**src/rtl/processor_pkg.sv**
```systemverilog
// Shared processor types: opcode encoding, fetch FSM states and instruction field positions.
package processor_pkg;

  localparam int unsigned OPC_W   = 3;
  localparam int unsigned REG_W   = 3;
  localparam int unsigned OPC_MSB = 8;
  localparam int unsigned OPC_LSB = 6;
  localparam int unsigned RX_MSB  = 5;
  localparam int unsigned RX_LSB  = 3;
  localparam int unsigned RY_MSB  = 2;
  localparam int unsigned RY_LSB  = 0;

  typedef enum logic [OPC_W-1:0] {
    OP_MOV  = 3'b000,
    OP_MOVI = 3'b001,
    OP_ADD  = 3'b010,
    OP_SUB  = 3'b011,
    OP_NONE = 3'b111
  } opcode_e;

  typedef enum logic [2:0] {
    IDLE,
    FETCH,
    DECODE,
    IMM_REQ,
    IMM_CAP,
    ISSUE,
    WAIT,
    HALTED
  } fetch_state_e;

endpackage

```
**src/rtl/program_counter.sv**
```systemverilog
// Program counter: cleared by reset, increments on request, wraps silently at 2^ADDR_W.
module program_counter #(
  parameter int unsigned ADDR_W = 5
) (
  input  logic              clock,
  input  logic              reset,
  input  logic              inc,
  output logic [ADDR_W-1:0] pc
);

  always_ff @(posedge clock or negedge reset) begin
    if (!reset) begin
      pc <= '0;
    end else if (inc) begin
      pc <= pc + ADDR_W'(1);
    end
  end

endmodule

```
**src/rtl/instruction_fetch.sv**
```systemverilog
// Instruction fetch/decode/issue sequencer feeding the control unit.
// Define INSTRUCTION_FETCH_HALT_OPCODE_EN to make opcode 3'b111 halt instead of being skipped.
module instruction_fetch
  import processor_pkg::*;
#(
  parameter int unsigned ADDR_W = 5,
  parameter int unsigned DATA_W = 9
) (
  input  logic              clock,
  input  logic              reset,
  input  logic              run,
  input  logic              done,
  input  logic [DATA_W-1:0] imem_rdata,
  output logic [ADDR_W-1:0] imem_addr,
  output logic [2:0]        opcode,
  output logic [2:0]        reg_x,
  output logic [2:0]        reg_y,
  output logic [DATA_W-1:0] immediate,
  output logic              busy
`ifdef INSTRUCTION_FETCH_HALT_OPCODE_EN
  ,
  output logic              halted
`endif
);

  fetch_state_e      state;
  fetch_state_e      state_d;
  logic [DATA_W-1:0] ir;
  logic [ADDR_W-1:0] pc;
  logic              pc_inc;
  logic              ir_load;
  logic              imm_load;
  logic [OPC_W-1:0]  rdata_op;
  logic [OPC_W-1:0]  issue_op;

  program_counter #(.ADDR_W(ADDR_W)) u_pc (
    .clock (clock),
    .reset (reset),
    .inc   (pc_inc),
    .pc    (pc)
  );

  assign imem_addr = pc;
  assign reg_x     = ir[RX_MSB:RX_LSB];
  assign reg_y     = ir[RY_MSB:RY_LSB];
  assign rdata_op  = imem_rdata[OPC_MSB:OPC_LSB];
  assign issue_op  = ir_load ? rdata_op : ir[OPC_MSB:OPC_LSB];

  // Next state; entries into ISSUE stall in place (no pc/IR update) until the control unit is idle.
  always_comb begin
    state_d  = state;
    pc_inc   = 1'b0;
    ir_load  = 1'b0;
    imm_load = 1'b0;
    case (state)
      IDLE:    if (run) state_d = FETCH;
      FETCH:   state_d = DECODE;
      DECODE: begin
        if (rdata_op == OP_MOVI) begin
          ir_load = 1'b1;
          pc_inc  = 1'b1;
          state_d = IMM_REQ;
        end else if (rdata_op == OP_NONE) begin
`ifdef INSTRUCTION_FETCH_HALT_OPCODE_EN
          state_d = HALTED;
`else
          pc_inc  = 1'b1;
          state_d = FETCH;
`endif
        end else if (done) begin
          ir_load = 1'b1;
          pc_inc  = 1'b1;
          state_d = ISSUE;
        end
      end
      IMM_REQ: state_d = IMM_CAP;
      IMM_CAP: begin
        if (done) begin
          imm_load = 1'b1;
          pc_inc   = 1'b1;
          state_d  = ISSUE;
        end
      end
      ISSUE:   state_d = WAIT;
      WAIT:    if (done) state_d = run ? FETCH : IDLE;
      HALTED:  state_d = HALTED;
      default: state_d = IDLE;
    endcase
  end

  always_ff @(posedge clock or negedge reset) begin
    if (!reset) begin
      state     <= IDLE;
      ir        <= '0;
      immediate <= '0;
      opcode    <= OP_NONE;
      busy      <= 1'b0;
`ifdef INSTRUCTION_FETCH_HALT_OPCODE_EN
      halted    <= 1'b0;
`endif
    end else begin
      state <= state_d;
      if (ir_load)  ir        <= imem_rdata;
      if (imm_load) immediate <= imem_rdata;
      opcode <= (state_d == ISSUE) ? issue_op : OP_NONE;
      busy   <= (state_d != IDLE) && (state_d != HALTED);
`ifdef INSTRUCTION_FETCH_HALT_OPCODE_EN
      halted <= (state_d == HALTED);
`endif
    end
  end

endmodule
```
**config.mk**
```make
export PLATFORM = ihp-sg13g2
export DESIGN_NAME = instruction_fetch
export DESIGN_NICKNAME = d
export VERILOG_FILES = /design/src/rtl/processor_pkg.sv /design/src/rtl/program_counter.sv /design/src/rtl/instruction_fetch.sv
export SDC_FILE = /design/constraint.sdc
export NUM_CORES = 1
export LEC_CHECK = 0
export BUFFER_PORTS_ARGS = -buffer_cell sg13g2_buf_2
export CORE_MARGIN = 25
export CORE_UTILIZATION = 25
export CTS_CLUSTER_SIZE = 8
export DETAILED_ROUTE_END_ITERATION = 10
export PLACE_DENSITY = 0.47
export SKIP_LAST_GASP = 1
export SYNTH_ARGS = -nofsm -noshare
export SYNTH_HDL_FRONTEND = slang
export SYNTH_SLANG_ARGS = --single-unit
export TNS_END_PERCENT = 50
```
**constraint.sdc**
```tcl
create_clock -name clock -period 1.8 [get_ports clock]
set_clock_uncertainty 0.05 [all_clocks]
set_input_delay 0.36 -clock clock [delete_from_list [all_inputs] [get_ports clock]]
set_output_delay 0.36 -clock clock [all_outputs]
set_load 0.02 [all_outputs]
```
==> flow_results.xml, run 1 <==
<?xml version="1.0" encoding="UTF-8"?>
<metrics>
  <group name="status">
    <metric name="outcome" unit="">complete, no violations</metric>
  </group>
  <group name="sta">
    <metric name="final_period_minus_worst_setup_slack" unit="ns">1.506</metric>
    <metric name="slew_viol_final" unit="">0</metric>
    <metric name="finalSetupViolCount" unit="">0</metric>
    <metric name="worst_slew_pin_slew" unit="ns">0.5548</metric>
    <metric name="slew_headroom" unit="">0.7787</metric>
    <metric name="grt_setup_unrepaired" unit="">false</metric>
    <metric name="finalSetupTns" unit="ns">0</metric>
    <metric name="finalHoldViolCount" unit="">0</metric>
    <metric name="fanout_violations" unit="">0</metric>
    <metric name="final.period_utilization" unit="">0.8367</metric>
    <metric name="worst_slack" unit="ns">0.2940</metric>
    <metric name="achievable-frequency" unit="MHz">664.0</metric>
  </group>
  <group name="detailed_routing">
    <metric name="dr_wl_metal3" unit="um">2264</metric>
    <metric name="total_wire_length" unit="um">4795</metric>
    <metric name="remaining_drc_errors" unit="">0</metric>
    <metric name="metal4_length" unit="um">71</metric>
    <metric name="detail_route.first_pass.iterations" unit="">4</metric>
    <metric name="drtAntennaViolNets" unit="">0</metric>
    <metric name="route.detailed.wl_per_inst" unit="um">28.21</metric>
    <metric name="via_count" unit="">971</metric>
    <metric name="drtIter0Drc" unit="">27</metric>
    <metric name="post_drt_via_cell_ratio" unit="">5.712</metric>
    <metric name="wl_metal2" unit="um">2460</metric>
  </group>
  <group name="worst_hold_path">
    <metric name="min_path_type" unit="">register to register</metric>
    <metric name="hold-path-cell-count" unit="">1</metric>
  </group>
  <group name="global_route">
    <metric name="grtUsageTotal" unit="">0.03039</metric>
    <metric name="overall_overflow_remaining_after_global_route" unit="">0</metric>
    <metric name="antenna_found_initial" unit="">0</metric>
    <metric name="grt_start_max_net_pins" unit="">9</metric>
    <metric name="grt_pass1_wl" unit="um">7106</metric>
    <metric name="first_global_vias" unit="">1046</metric>
  </group>
  <group name="synthesis">
    <metric name="main_combinational_cell_family_by_area_after_synthesis" unit="">simple AND/OR/NAND/NOR gates</metric>
    <metric name="synth-simple-area-share" unit="">0.1308</metric>
    <metric name="ys_warn_count" unit="">1</metric>
    <metric name="synth_cells" unit="">126</metric>
    <metric name="synth.yosys.seq_area_share" unit="">0.5823</metric>
    <metric name="synth_compound_gate_area_share" unit="">0.06611</metric>
    <metric name="ys_dominant_reg_cell" unit="">sg13g2_dfrbpq_1</metric>
    <metric name="post_syn_nets" unit="">139</metric>
    <metric name="synth.ff_latch_count" unit="">30</metric>
    <metric name="post_synth_xor_area_fraction" unit="">0.03451</metric>
    <metric name="total_standard_cell_area_after_synthesis" unit="mm^2">0.002524</metric>
    <metric name="synth_mux_area_frac" unit="">0.1294</metric>
    <metric name="synthDistinctLibCells" unit="">26</metric>
    <metric name="synth.avg_cell_area" unit="um^2">20.03</metric>
  </group>
  <group name="placement">
    <metric name="place.detailed.hpwl" unit="um">3895</metric>
    <metric name="gp_congestion" unit="">0.5117</metric>
    <metric name="port-buffer-count" unit="">36</metric>
    <metric name="detailedPlace.worstSlack" unit="ns">0.1579</metric>
  </group>
  <group name="setup_path">
    <metric name="crit_path_max_fanout" unit="">8</metric>
    <metric name="worst_reg2reg_path_length_in_cells" unit="">5</metric>
    <metric name="ordered_cell_list_for_the_critical_path" unit="">nand2b_1, or3_1, o21ai_1, mux2_1, nor2_1</metric>
    <metric name="critical_path.endpoint_type" unit="">register</metric>
    <metric name="worstPathArrival" unit="ns">1.55</metric>
    <metric name="timing.critical_path.slowest_stage_cell" unit="">sg13g2_o21ai_1</metric>
    <metric name="required" unit="ns">1.85</metric>
    <metric name="critical-path-max-stage-delay" unit="ns">0.45</metric>
    <metric name="crit_path_start_kind" unit="">register</metric>
    <metric name="critical_path_start_end_classification" unit="">register to register</metric>
  </group>
  <group name="final_layout">
    <metric name="commonest_non_fill_non_tap_cells_in_the_layout" unit="">sg13g2_buf_2, sg13g2_dfrbpq_1, sg13g2_mux2_1</metric>
    <metric name="mostFrequentLayoutCell" unit="">sg13g2_buf_2</metric>
    <metric name="finish.net_count" unit="">183</metric>
    <metric name="fill_cell_total_of_the_finished_layout" unit="">665</metric>
    <metric name="antenna_cells" unit="">0</metric>
    <metric name="drive_gt1_frac" unit="">0.2706</metric>
    <metric name="area.growth.synth_to_final" unit="%">16.89</metric>
  </group>
  <group name="die">
    <metric name="fp.coreArea" unit="mm^2">0.009812</metric>
    <metric name="io_pins" unit="">37</metric>
    <metric name="die_area" unit="mm^2">0.02264</metric>
    <metric name="fp.dieH" unit="um">150.5</metric>
    <metric name="die_w" unit="um">150.5</metric>
    <metric name="placement_rows" unit="">26</metric>
    <metric name="start_util" unit="">0.2572</metric>
    <metric name="n_tap_cell" unit="">0</metric>
  </group>
  <group name="cts">
    <metric name="clk_root_buffer_cell" unit="">sg13g2_buf_4</metric>
    <metric name="cts-buffers-inserted" unit="">9</metric>
    <metric name="post_cts.resized_instances" unit="">0</metric>
    <metric name="clock_transition_at_the_registers_of_the_reported_paths" unit="ns">0.04</metric>
    <metric name="post-cts-setup-buffers" unit="">0</metric>
    <metric name="clkSinkCount" unit="">30</metric>
    <metric name="clock_latency" unit="ns">0.22</metric>
    <metric name="cts_max_level" unit="">3</metric>
    <metric name="tritoncts" unit="">done</metric>
    <metric name="max-clock-path-buffers" unit="">2</metric>
    <metric name="postCtsHoldBufs" unit="">0</metric>
  </group>
  <group name="power">
    <metric name="power.ir.vdd_worst" unit="V">0.003823</metric>
    <metric name="leakage" unit="uW">0.4400</metric>
    <metric name="pwr_density_cell" unit="mW/mm^2">886.9</metric>
  </group>
  <group name="run">
    <metric name="maxCapViolations" unit="">0</metric>
  </group>
</metrics>
per-stage QoR:
step	total power, uW	util	std cells	cell area [um^2]	hold slack, ns
after global routing	2775	0.3007	170	2950	0.2610
final	2617	0.3007	170	2950	0.2423
after floorplan	2022	-	126	2524	0.2210
after global placement	2305	0.2862	159	2809	0.2221
after detailed placement	2314	0.2862	159	2809	0.2265
after CTS	2659	0.3007	170	2950	0.2468
final cells by class:
cell class / instances / area (um^2) / share of cell area
flip-flops and latches: 30 / 1470 / 0.4982
multi-input cells: 77 / 910.8 / 0.3087
inverters: 8 / 43.55 / 0.01476
clock inverters: 2 / 10.89 / 0.003690
repair buffers: 44 / 384.7 / 0.1304
clock buffers: 9 / 130.6 / 0.04428
state kept, by name, summed over array words and instances, names as in the netlist:
signal and cells:
u_pc.pc 5, busy 1, state 3, ir 9
opcode 3, immediate 9
cells by family (layout without fill, tap and decap cells):
family,count (synthesis),count (layout)
AOI/OAI and AO/OA,16,16
xor gates and xnor gates,6,6
buffers and inverters,19,63
DFF,30,30
muxes,18,18
and+or+nand+nor,37,37
path summary, 6_finish.rpt:
| path | startpoint | to | slack (ns) |
|---|---|---|---|
| max | state[1] | opcode[0] | 0.29 |
| min | u_pc.pc[3] | u_pc.pc[3] | 0.24 |
| max reg2reg | state[1] | opcode[0] | 0.29 |
| min reg2reg | u_pc.pc[3] | u_pc.pc[3] | 0.24 |
| max in group asynchronous | reset | immediate[4] | 1.11 |
| min in group asynchronous | reset | immediate[0] | 0.30 |
cell usage after synthesis (all sizes together) (2+ instances only):
master,n,area share
inv,8,0.017
a21o,2,0.010
mux2,18,0.13
nor2b,3,0.012
a22oi,2,0.0086
nand2,9,0.026
o21ai,5,0.018
a221oi,2,0.012
dfrbpq,30,0.58
buf,11,0.040
and2,2,0.0072
nand4,3,0.013
nand2b,3,0.011
xnor2,5,0.029
nor2,7,0.020
a21oi,5,0.018
or2,2,0.0072
nand3b,2,0.010
nand3,3,0.011
power by group:
part | switching, uW | internal [uW]
clock | 153 | 185
combinational | 433 | 387
sequential | 118 | 1340
total | 703 | 1910
per-layer routing:
| layer | vias up | track usage | share of wire |
|---|---|---|---|
| Metal2 | 420 | 0.07371 | 0.51 |
| Metal4 | 0 | 0 | 0.015 |
| Metal3 | 19 | 0.05047 | 0.47 |
| Metal5 | - | 0 | 0 |
| Metal1 | 532 | - | - |
critical path, delay by kind of cell (launching register included):
kind	cells	cell delay [ns]
AOI/OAI and AO/OA	1	0.45
muxes	1	0.27
and+or+nand+nor	3	0.37
DFF	1	0.24
(Power assumes the default switching activity.)
==> inputs of run 2 (changes only) <==
clock period = 1.55 ns   (was 1.8 ns; I/O delays follow)
==> run 2 against run 1 <==
Net effect: hold slack worse by 0.011 ns; clock power up 16%; sequential share of layout area down 0.27 points; die area did not move; final area is 0.55% higher; count of clock-buffer cells in the layout did not move; register-to-register slack got worse by 0.07 ns; total power rose by 16%; worst setup slack lost 0.069 ns; largest power group unchanged.
==> flow_results.xml, run 2 (synthesized netlist as in run 1, its figures left out) <==
<?xml version="1.0" encoding="UTF-8"?>
<metrics>
  <group name="die">
    <metric name="die_area" unit="mm^2">0.02264</metric>
    <metric name="io_pins" unit="">37</metric>
    <metric name="fp.dieH" unit="um">150.5</metric>
    <metric name="placement_rows" unit="">26</metric>
    <metric name="n_tap_cell" unit="">0</metric>
    <metric name="fp.coreArea" unit="mm^2">0.009812</metric>
    <metric name="die_w" unit="um">150.5</metric>
    <metric name="start_util" unit="">0.2572</metric>
  </group>
  <group name="sta">
    <metric name="finalHoldViolCount" unit="">0</metric>
    <metric name="worst_slack" unit="ns">0.2251</metric>
    <metric name="final_period_minus_worst_setup_slack" unit="ns">1.325</metric>
    <metric name="fanout_violations" unit="">0</metric>
    <metric name="worst_slew_pin_slew" unit="ns">0.2266</metric>
    <metric name="grt_setup_unrepaired" unit="">false</metric>
    <metric name="slew_headroom" unit="">0.9096</metric>
    <metric name="finalSetupTns" unit="ns">0</metric>
    <metric name="slew_viol_final" unit="">0</metric>
    <metric name="achievable-frequency" unit="MHz">754.8</metric>
    <metric name="finalSetupViolCount" unit="">0</metric>
    <metric name="final.period_utilization" unit="">0.8547</metric>
  </group>
  <group name="power">
    <metric name="pwr_density_cell" unit="mW/mm^2">1027</metric>
    <metric name="leakage" unit="uW">0.4407</metric>
    <metric name="power_report.internal_total" unit="uW">2224</metric>
    <metric name="swShare" unit="">0.2701</metric>
    <metric name="clock_power_share" unit="">0.129</metric>
    <metric name="p_seq_frac" unit="">0.555</metric>
    <metric name="net-switching-power" unit="uW">823.2</metric>
    <metric name="power.ir.vdd_worst" unit="V">0.005107</metric>
    <metric name="p_comb_frac" unit="">0.317</metric>
  </group>
  <group name="placement">
    <metric name="detailedPlace.worstSlack" unit="ns">0.1230</metric>
    <metric name="port-buffer-count" unit="">36</metric>
    <metric name="gp_congestion" unit="">0.5046</metric>
    <metric name="place.detailed.hpwl" unit="um">3863</metric>
  </group>
  <group name="worst_hold_path">
    <metric name="min_path_type" unit="">register to register</metric>
  </group>
  <group name="setup_path">
    <metric name="worst_reg2reg_path_length_in_cells" unit="">5</metric>
    <metric name="r2r_slack" unit="ns">0.23</metric>
    <metric name="regToRegEndpoint" unit="">ir[5]</metric>
    <metric name="crit_path_max_fanout" unit="">6</metric>
    <metric name="required" unit="ns">1.59</metric>
    <metric name="critical_path.startpoint" unit="">state[1]</metric>
    <metric name="timing.critical_path.slowest_stage_cell" unit="">sg13g2_dfrbpq_1</metric>
    <metric name="ordered_cell_list_for_the_critical_path" unit="">nand2b_1, or3_1, o21ai_1, buf_1, mux2_1</metric>
    <metric name="critical-path-max-stage-delay" unit="ns">0.24</metric>
    <metric name="endpoint" unit="">ir[5]</metric>
    <metric name="critical_path.endpoint_type" unit="">register</metric>
    <metric name="worstPathArrival" unit="ns">1.37</metric>
    <metric name="r2r_startpoint" unit="">state[1]</metric>
    <metric name="crit_path_start_kind" unit="">register</metric>
    <metric name="critical_path_start_end_classification" unit="">register to register</metric>
  </group>
  <group name="cts">
    <metric name="clock_latency" unit="ns">0.21</metric>
    <metric name="cts-buffers-inserted" unit="">9</metric>
    <metric name="cts_max_level" unit="">3</metric>
    <metric name="postCtsHoldBufs" unit="">0</metric>
    <metric name="post_cts.resized_instances" unit="">0</metric>
    <metric name="clk_root_buffer_cell" unit="">sg13g2_buf_4</metric>
    <metric name="max-clock-path-buffers" unit="">2</metric>
    <metric name="clock_transition_at_the_registers_of_the_reported_paths" unit="ns">0.04</metric>
    <metric name="post-cts-setup-buffers" unit="">0</metric>
    <metric name="tritoncts" unit="">done</metric>
    <metric name="clkSinkCount" unit="">30</metric>
  </group>
  <group name="final_layout">
    <metric name="antenna_cells" unit="">0</metric>
    <metric name="multi_input_gate_area_in_the_final_layout" unit="um^2">910.8</metric>
    <metric name="commonest_non_fill_non_tap_cells_in_the_layout" unit="">sg13g2_buf_2, sg13g2_dfrbpq_1, sg13g2_mux2_1</metric>
    <metric name="area.growth.synth_to_final" unit="%">17.54</metric>
    <metric name="seq_area" unit="mm^2">0.001470</metric>
    <metric name="fill_cell_total_of_the_finished_layout" unit="">662</metric>
    <metric name="mostFrequentLayoutCell" unit="">sg13g2_buf_2</metric>
    <metric name="drive_gt1_frac" unit="">0.2733</metric>
    <metric name="largest_registers" unit="">immediate: 9 flops, ir: 9 flops, u_pc.pc: 5 flops</metric>
    <metric name="finish.net_count" unit="">185</metric>
  </group>
  <group name="global_route">
    <metric name="grt_pass1_wl" unit="um">7120</metric>
    <metric name="first_global_vias" unit="">1100</metric>
    <metric name="antenna_found_initial" unit="">0</metric>
    <metric name="grt_start_max_net_pins" unit="">9</metric>
    <metric name="grtUsageTotal" unit="">0.02985</metric>
    <metric name="overall_overflow_remaining_after_global_route" unit="">0</metric>
  </group>
  <group name="detailed_routing">
    <metric name="route.detailed.wl_per_inst" unit="um">27.91</metric>
    <metric name="post_drt_via_cell_ratio" unit="">5.831</metric>
    <metric name="drtIter0Drc" unit="">36</metric>
    <metric name="via_count" unit="">1003</metric>
    <metric name="total_wire_length" unit="um">4800</metric>
    <metric name="remaining_drc_errors" unit="">0</metric>
    <metric name="drtAntennaViolNets" unit="">0</metric>
    <metric name="detail_route.first_pass.iterations" unit="">4</metric>
  </group>
  <group name="status">
    <metric name="outcome" unit="">complete, no violations</metric>
  </group>
  <group name="run">
    <metric name="maxCapViolations" unit="">0</metric>
  </group>
</metrics>
## run 2: layout make-up
class                           instances  share of cell area
Sequential cell                        30              0.4954
Multi-Input combinational cell         77              0.3070
Timing Repair Buffer                   46              0.1352
Clock buffer                            9             0.04404
Inverter                                8             0.01468
Clock inverter                          2            0.003670
## run 2: routing by layer
layer / track usage / routed length, um / vias to the layer above
Metal1: - / - / 539
Metal2: 0.06938 / 2458 / 456
Metal3: 0.05189 / 2310 / 8
Metal4: 0 / 31 / 0
Metal5: 0 / 0 / -
## run 2: how the worst min path moves through the flow
stage / start / endpoint / slack, ns / cells past startpoint
floorplan: ir[7] / ir[7] / 0.22 / 2
global placement: u_pc.pc[4] / u_pc.pc[4] / 0.22 / 1
detailed placement: u_pc.pc[4] / u_pc.pc[4] / 0.22 / 1
CTS: imem_rdata[4] / immediate[4] / 0.23 / 2
global route: imem_rdata[5] / immediate[5] / 0.22 / 2
finish: u_pc.pc[4] / u_pc.pc[4] / 0.23 / 1
## run 2: power groups by stage
stage	Sequential (uW)	Combinational, uW	Clock, uW
6_report	1690	965	392
5_1_grt	1730	1060	445
4_1_cts	1700	990	408
3_5_place_dp	1700	991	0
3_3_place_gp	1700	981	0
2_1_floorplan	1770	582	0
## run 2: worst max-delay path, delay by kind of cell (launching register included)
family	cells	cell delay, ns
AND/OR/NAND/NOR	2	0.31
flip-flops	1	0.24
buffers and inverters	1	0.22
multiplexers	1	0.20
AO/OA/AOI/OAI	1	0.18
## run 2: metrics by stage
stage	instance area [um^2]	instances	utilization	hold slack (ns)	total power, uW
finish	2967	172	0.3023	0.2315	3047
global route	2967	172	0.3023	0.2234	3237
CTS	2967	172	0.3023	0.2332	3097
detailed placement	2825	161	0.2879	0.2246	2693
global placement	2825	161	0.2879	0.2243	2684
floorplan	2524	126	-	0.2210	2348
==> inputs of run 3 (changes only) <==
GPL_TIMING_DRIVEN = 0   (was not set)
RECOVER_POWER = 100   (was not set)
==> run 3 against run 2 <==
Net effect: final area is 1.0% higher; global-route usage is 0.22 points higher; worst setup slack got worse by 0.062 ns; count of clock-buffer cells in the layout unchanged; hold slack worse by 0.0035 ns; core utilization rose by 0.31 points.
==> flow_results.xml, run 3 (synthesized netlist as in run 1, its figures left out) <==
<?xml version="1.0" encoding="UTF-8"?>
<metrics>
  <group name="status">
    <metric name="outcome" unit="">complete, no violations</metric>
  </group>
  <group name="power">
    <metric name="power.ir.vdd_worst" unit="V">0.002849</metric>
    <metric name="leakage" unit="uW">0.4387</metric>
    <metric name="tot_pwr" unit="uW">3043</metric>
    <metric name="pwr_density_cell" unit="mW/mm^2">1015</metric>
  </group>
  <group name="sta">
    <metric name="finalHoldViolCount" unit="">0</metric>
    <metric name="finalSetupViolCount" unit="">0</metric>
    <metric name="worst_slew_pin_slew" unit="ns">0.2460</metric>
    <metric name="slew_headroom" unit="">0.9019</metric>
    <metric name="slew_viol_final" unit="">0</metric>
    <metric name="fanout_violations" unit="">0</metric>
    <metric name="grt_setup_unrepaired" unit="">false</metric>
    <metric name="final.period_utilization" unit="">0.8946</metric>
    <metric name="achievable-frequency" unit="MHz">721.2</metric>
    <metric name="worst_slack" unit="ns">0.1633</metric>
    <metric name="final_period_minus_worst_setup_slack" unit="ns">1.387</metric>
    <metric name="fin_worst_hold_slack" unit="ns">0.2280</metric>
  </group>
  <group name="final_layout">
    <metric name="largest_registers" unit="">immediate: 9 flops, ir: 9 flops, u_pc.pc: 5 flops</metric>
    <metric name="drive_gt1_frac" unit="">0.1271</metric>
    <metric name="multi_input_gate_area_in_the_final_layout" unit="um^2">907.2</metric>
    <metric name="finalInstanceArea" unit="mm^2">0.002997</metric>
    <metric name="finish.net_count" unit="">194</metric>
    <metric name="commonest_non_fill_non_tap_cells_in_the_layout" unit="">sg13g2_buf_1, sg13g2_dfrbpq_1, sg13g2_mux2_1</metric>
    <metric name="antenna_cells" unit="">0</metric>
    <metric name="seq_area" unit="mm^2">0.001470</metric>
    <metric name="fill_cell_total_of_the_finished_layout" unit="">664</metric>
    <metric name="area.growth.synth_to_final" unit="%">18.76</metric>
    <metric name="mostFrequentLayoutCell" unit="">sg13g2_buf_1</metric>
  </group>
  <group name="setup_path">
    <metric name="worstPathBufferInverterCount" unit="">3</metric>
    <metric name="ordered_cell_list_for_the_critical_path" unit="">buf_2, nor2b_1, nand3b_1, buf_4, buf_1, nand3b_1, nand4_1, xnor2_1</metric>
    <metric name="required" unit="ns">1.60</metric>
    <metric name="crit_path_max_fanout" unit="">8</metric>
    <metric name="timing.critical_path.slowest_stage_cell" unit="">sg13g2_buf_1</metric>
    <metric name="worst_reg2reg_path_length_in_cells" unit="">7</metric>
    <metric name="critical-path-max-stage-delay" unit="ns">0.19</metric>
    <metric name="critical_path_depth" unit="">8</metric>
    <metric name="regToRegEndpoint" unit="">u_pc.pc[4]</metric>
    <metric name="crit_path_start_kind" unit="">input pin</metric>
    <metric name="critical_path.startpoint" unit="">done</metric>
    <metric name="critical_path.top_delay_family" unit="">simple AND/OR/NAND/NOR gates</metric>
    <metric name="r2r_slack" unit="ns">0.20</metric>
    <metric name="critical_path_start_end_classification" unit="">input pin to register</metric>
    <metric name="worstPathArrival" unit="ns">1.44</metric>
    <metric name="worst_path_most_repeated_cell" unit="">sg13g2_nand3b_1</metric>
    <metric name="r2r_startpoint" unit="">state[0]</metric>
    <metric name="endpoint" unit="">u_pc.pc[4]</metric>
    <metric name="critical_path.endpoint_type" unit="">register</metric>
  </group>
  <group name="worst_hold_path">
    <metric name="min_path_type" unit="">register to register</metric>
    <metric name="hold-path-cell-count" unit="">1</metric>
    <metric name="min_delay_src" unit="">u_pc.pc[4]</metric>
  </group>
  <group name="run">
    <metric name="maxCapViolations" unit="">0</metric>
  </group>
  <group name="global_route">
    <metric name="overall_overflow_remaining_after_global_route" unit="">0</metric>
    <metric name="grt_pass1_wl" unit="um">7495</metric>
    <metric name="first_global_vias" unit="">1108</metric>
    <metric name="antenna_found_initial" unit="">0</metric>
    <metric name="grt_start_max_net_pins" unit="">9</metric>
    <metric name="grtUsageTotal" unit="">0.03201</metric>
  </group>
  <group name="cts">
    <metric name="max-clock-path-buffers" unit="">2</metric>
    <metric name="clkSinkCount" unit="">30</metric>
    <metric name="cts-buffers-inserted" unit="">9</metric>
    <metric name="postCtsHoldBufs" unit="">0</metric>
    <metric name="clk_root_buffer_cell" unit="">sg13g2_buf_4</metric>
    <metric name="cts_max_level" unit="">3</metric>
    <metric name="tritoncts" unit="">done</metric>
    <metric name="post-cts-setup-buffers" unit="">0</metric>
    <metric name="post_cts.resized_instances" unit="">0</metric>
    <metric name="clock_transition_at_the_registers_of_the_reported_paths" unit="ns">0.03</metric>
    <metric name="clock_latency" unit="ns">0.22</metric>
  </group>
  <group name="die">
    <metric name="die_w" unit="um">150.5</metric>
    <metric name="placement_rows" unit="">26</metric>
    <metric name="start_util" unit="">0.2572</metric>
    <metric name="io_pins" unit="">37</metric>
    <metric name="die_area" unit="mm^2">0.02264</metric>
    <metric name="n_tap_cell" unit="">0</metric>
    <metric name="fp.dieH" unit="um">150.5</metric>
    <metric name="fp.coreArea" unit="mm^2">0.009812</metric>
  </group>
  <group name="placement">
    <metric name="place.detailed.hpwl" unit="um">3925</metric>
    <metric name="port-buffer-count" unit="">36</metric>
    <metric name="dpl-instance-area" unit="mm^2">0.002908</metric>
    <metric name="gp_congestion" unit="">0.5021</metric>
    <metric name="detailedPlace.worstSlack" unit="ns">-0.04729</metric>
  </group>
  <group name="detailed_routing">
    <metric name="drtAntennaViolNets" unit="">0</metric>
    <metric name="wl_metal2" unit="um">2644</metric>
    <metric name="via_count" unit="">1029</metric>
    <metric name="remaining_drc_errors" unit="">0</metric>
    <metric name="metal4_length" unit="um">17</metric>
    <metric name="total_wire_length" unit="um">4962</metric>
    <metric name="dr_wl_metal3" unit="um">2301</metric>
    <metric name="drtIter0Drc" unit="">41</metric>
    <metric name="detail_route.first_pass.iterations" unit="">4</metric>
    <metric name="route.detailed.wl_per_inst" unit="um">27.41</metric>
    <metric name="post_drt_via_cell_ratio" unit="">5.685</metric>
  </group>
</metrics>
-- run 3: worst min-delay path by stage --
stage | slack [ns] | end
after global routing | 0.22 | ir[4]
after floorplan | 0.22 | ir[7]
after CTS | 0.21 | opcode[0]
final | 0.23 | u_pc.pc[4]
after detailed placement | 0.22 | u_pc.pc[4]
after global placement | 0.22 | u_pc.pc[4]
-- run 3: where the power goes --
part	internal (uW)	total, uW	switching [uW]
combinational	437	974	537
sequential	1560	1670	115
clock	215	398	182
-- run 3: area by class of cell --
type                    instances  share of cell area
plain buffers                  11             0.03208
clock buffers                   9             0.04358
clock inverters                 2            0.003632
inverters                       8             0.01453
multi-input cells              77              0.3027
flip-flops and latches         30              0.4903
repair buffers                 44              0.1132
-- run 3: per-stage QoR --
step,std cells,util,TNS [ns]
finish,181,0.3055,0
global route,181,0.3055,0
CTS,181,0.3108,0
detailed placement,170,0.2964,-0.1186
global placement,162,0.2905,0
floorplan,126,-,0
-- run 3: worst reg2reg max path, stage delays in order, from the launching register on --
cell,delay [ns]
sg13g2_dfrbpq_1,0.18
sg13g2_nor2b_1,0.13
sg13g2_nand3b_1,0.13
sg13g2_buf_4,0.11
sg13g2_buf_1,0.19
sg13g2_nand3b_1,0.18
sg13g2_nand4_1,0.15
sg13g2_xnor2_1,0.11
-- run 3: per-layer routing --
metal	GRT usage	vias up	part of all wire
Metal1	-	558	-
Metal4	0	0	0.0034
Metal5	0	-	0
Metal2	0.07826	467	0.53
Metal3	0.05268	4	0.46
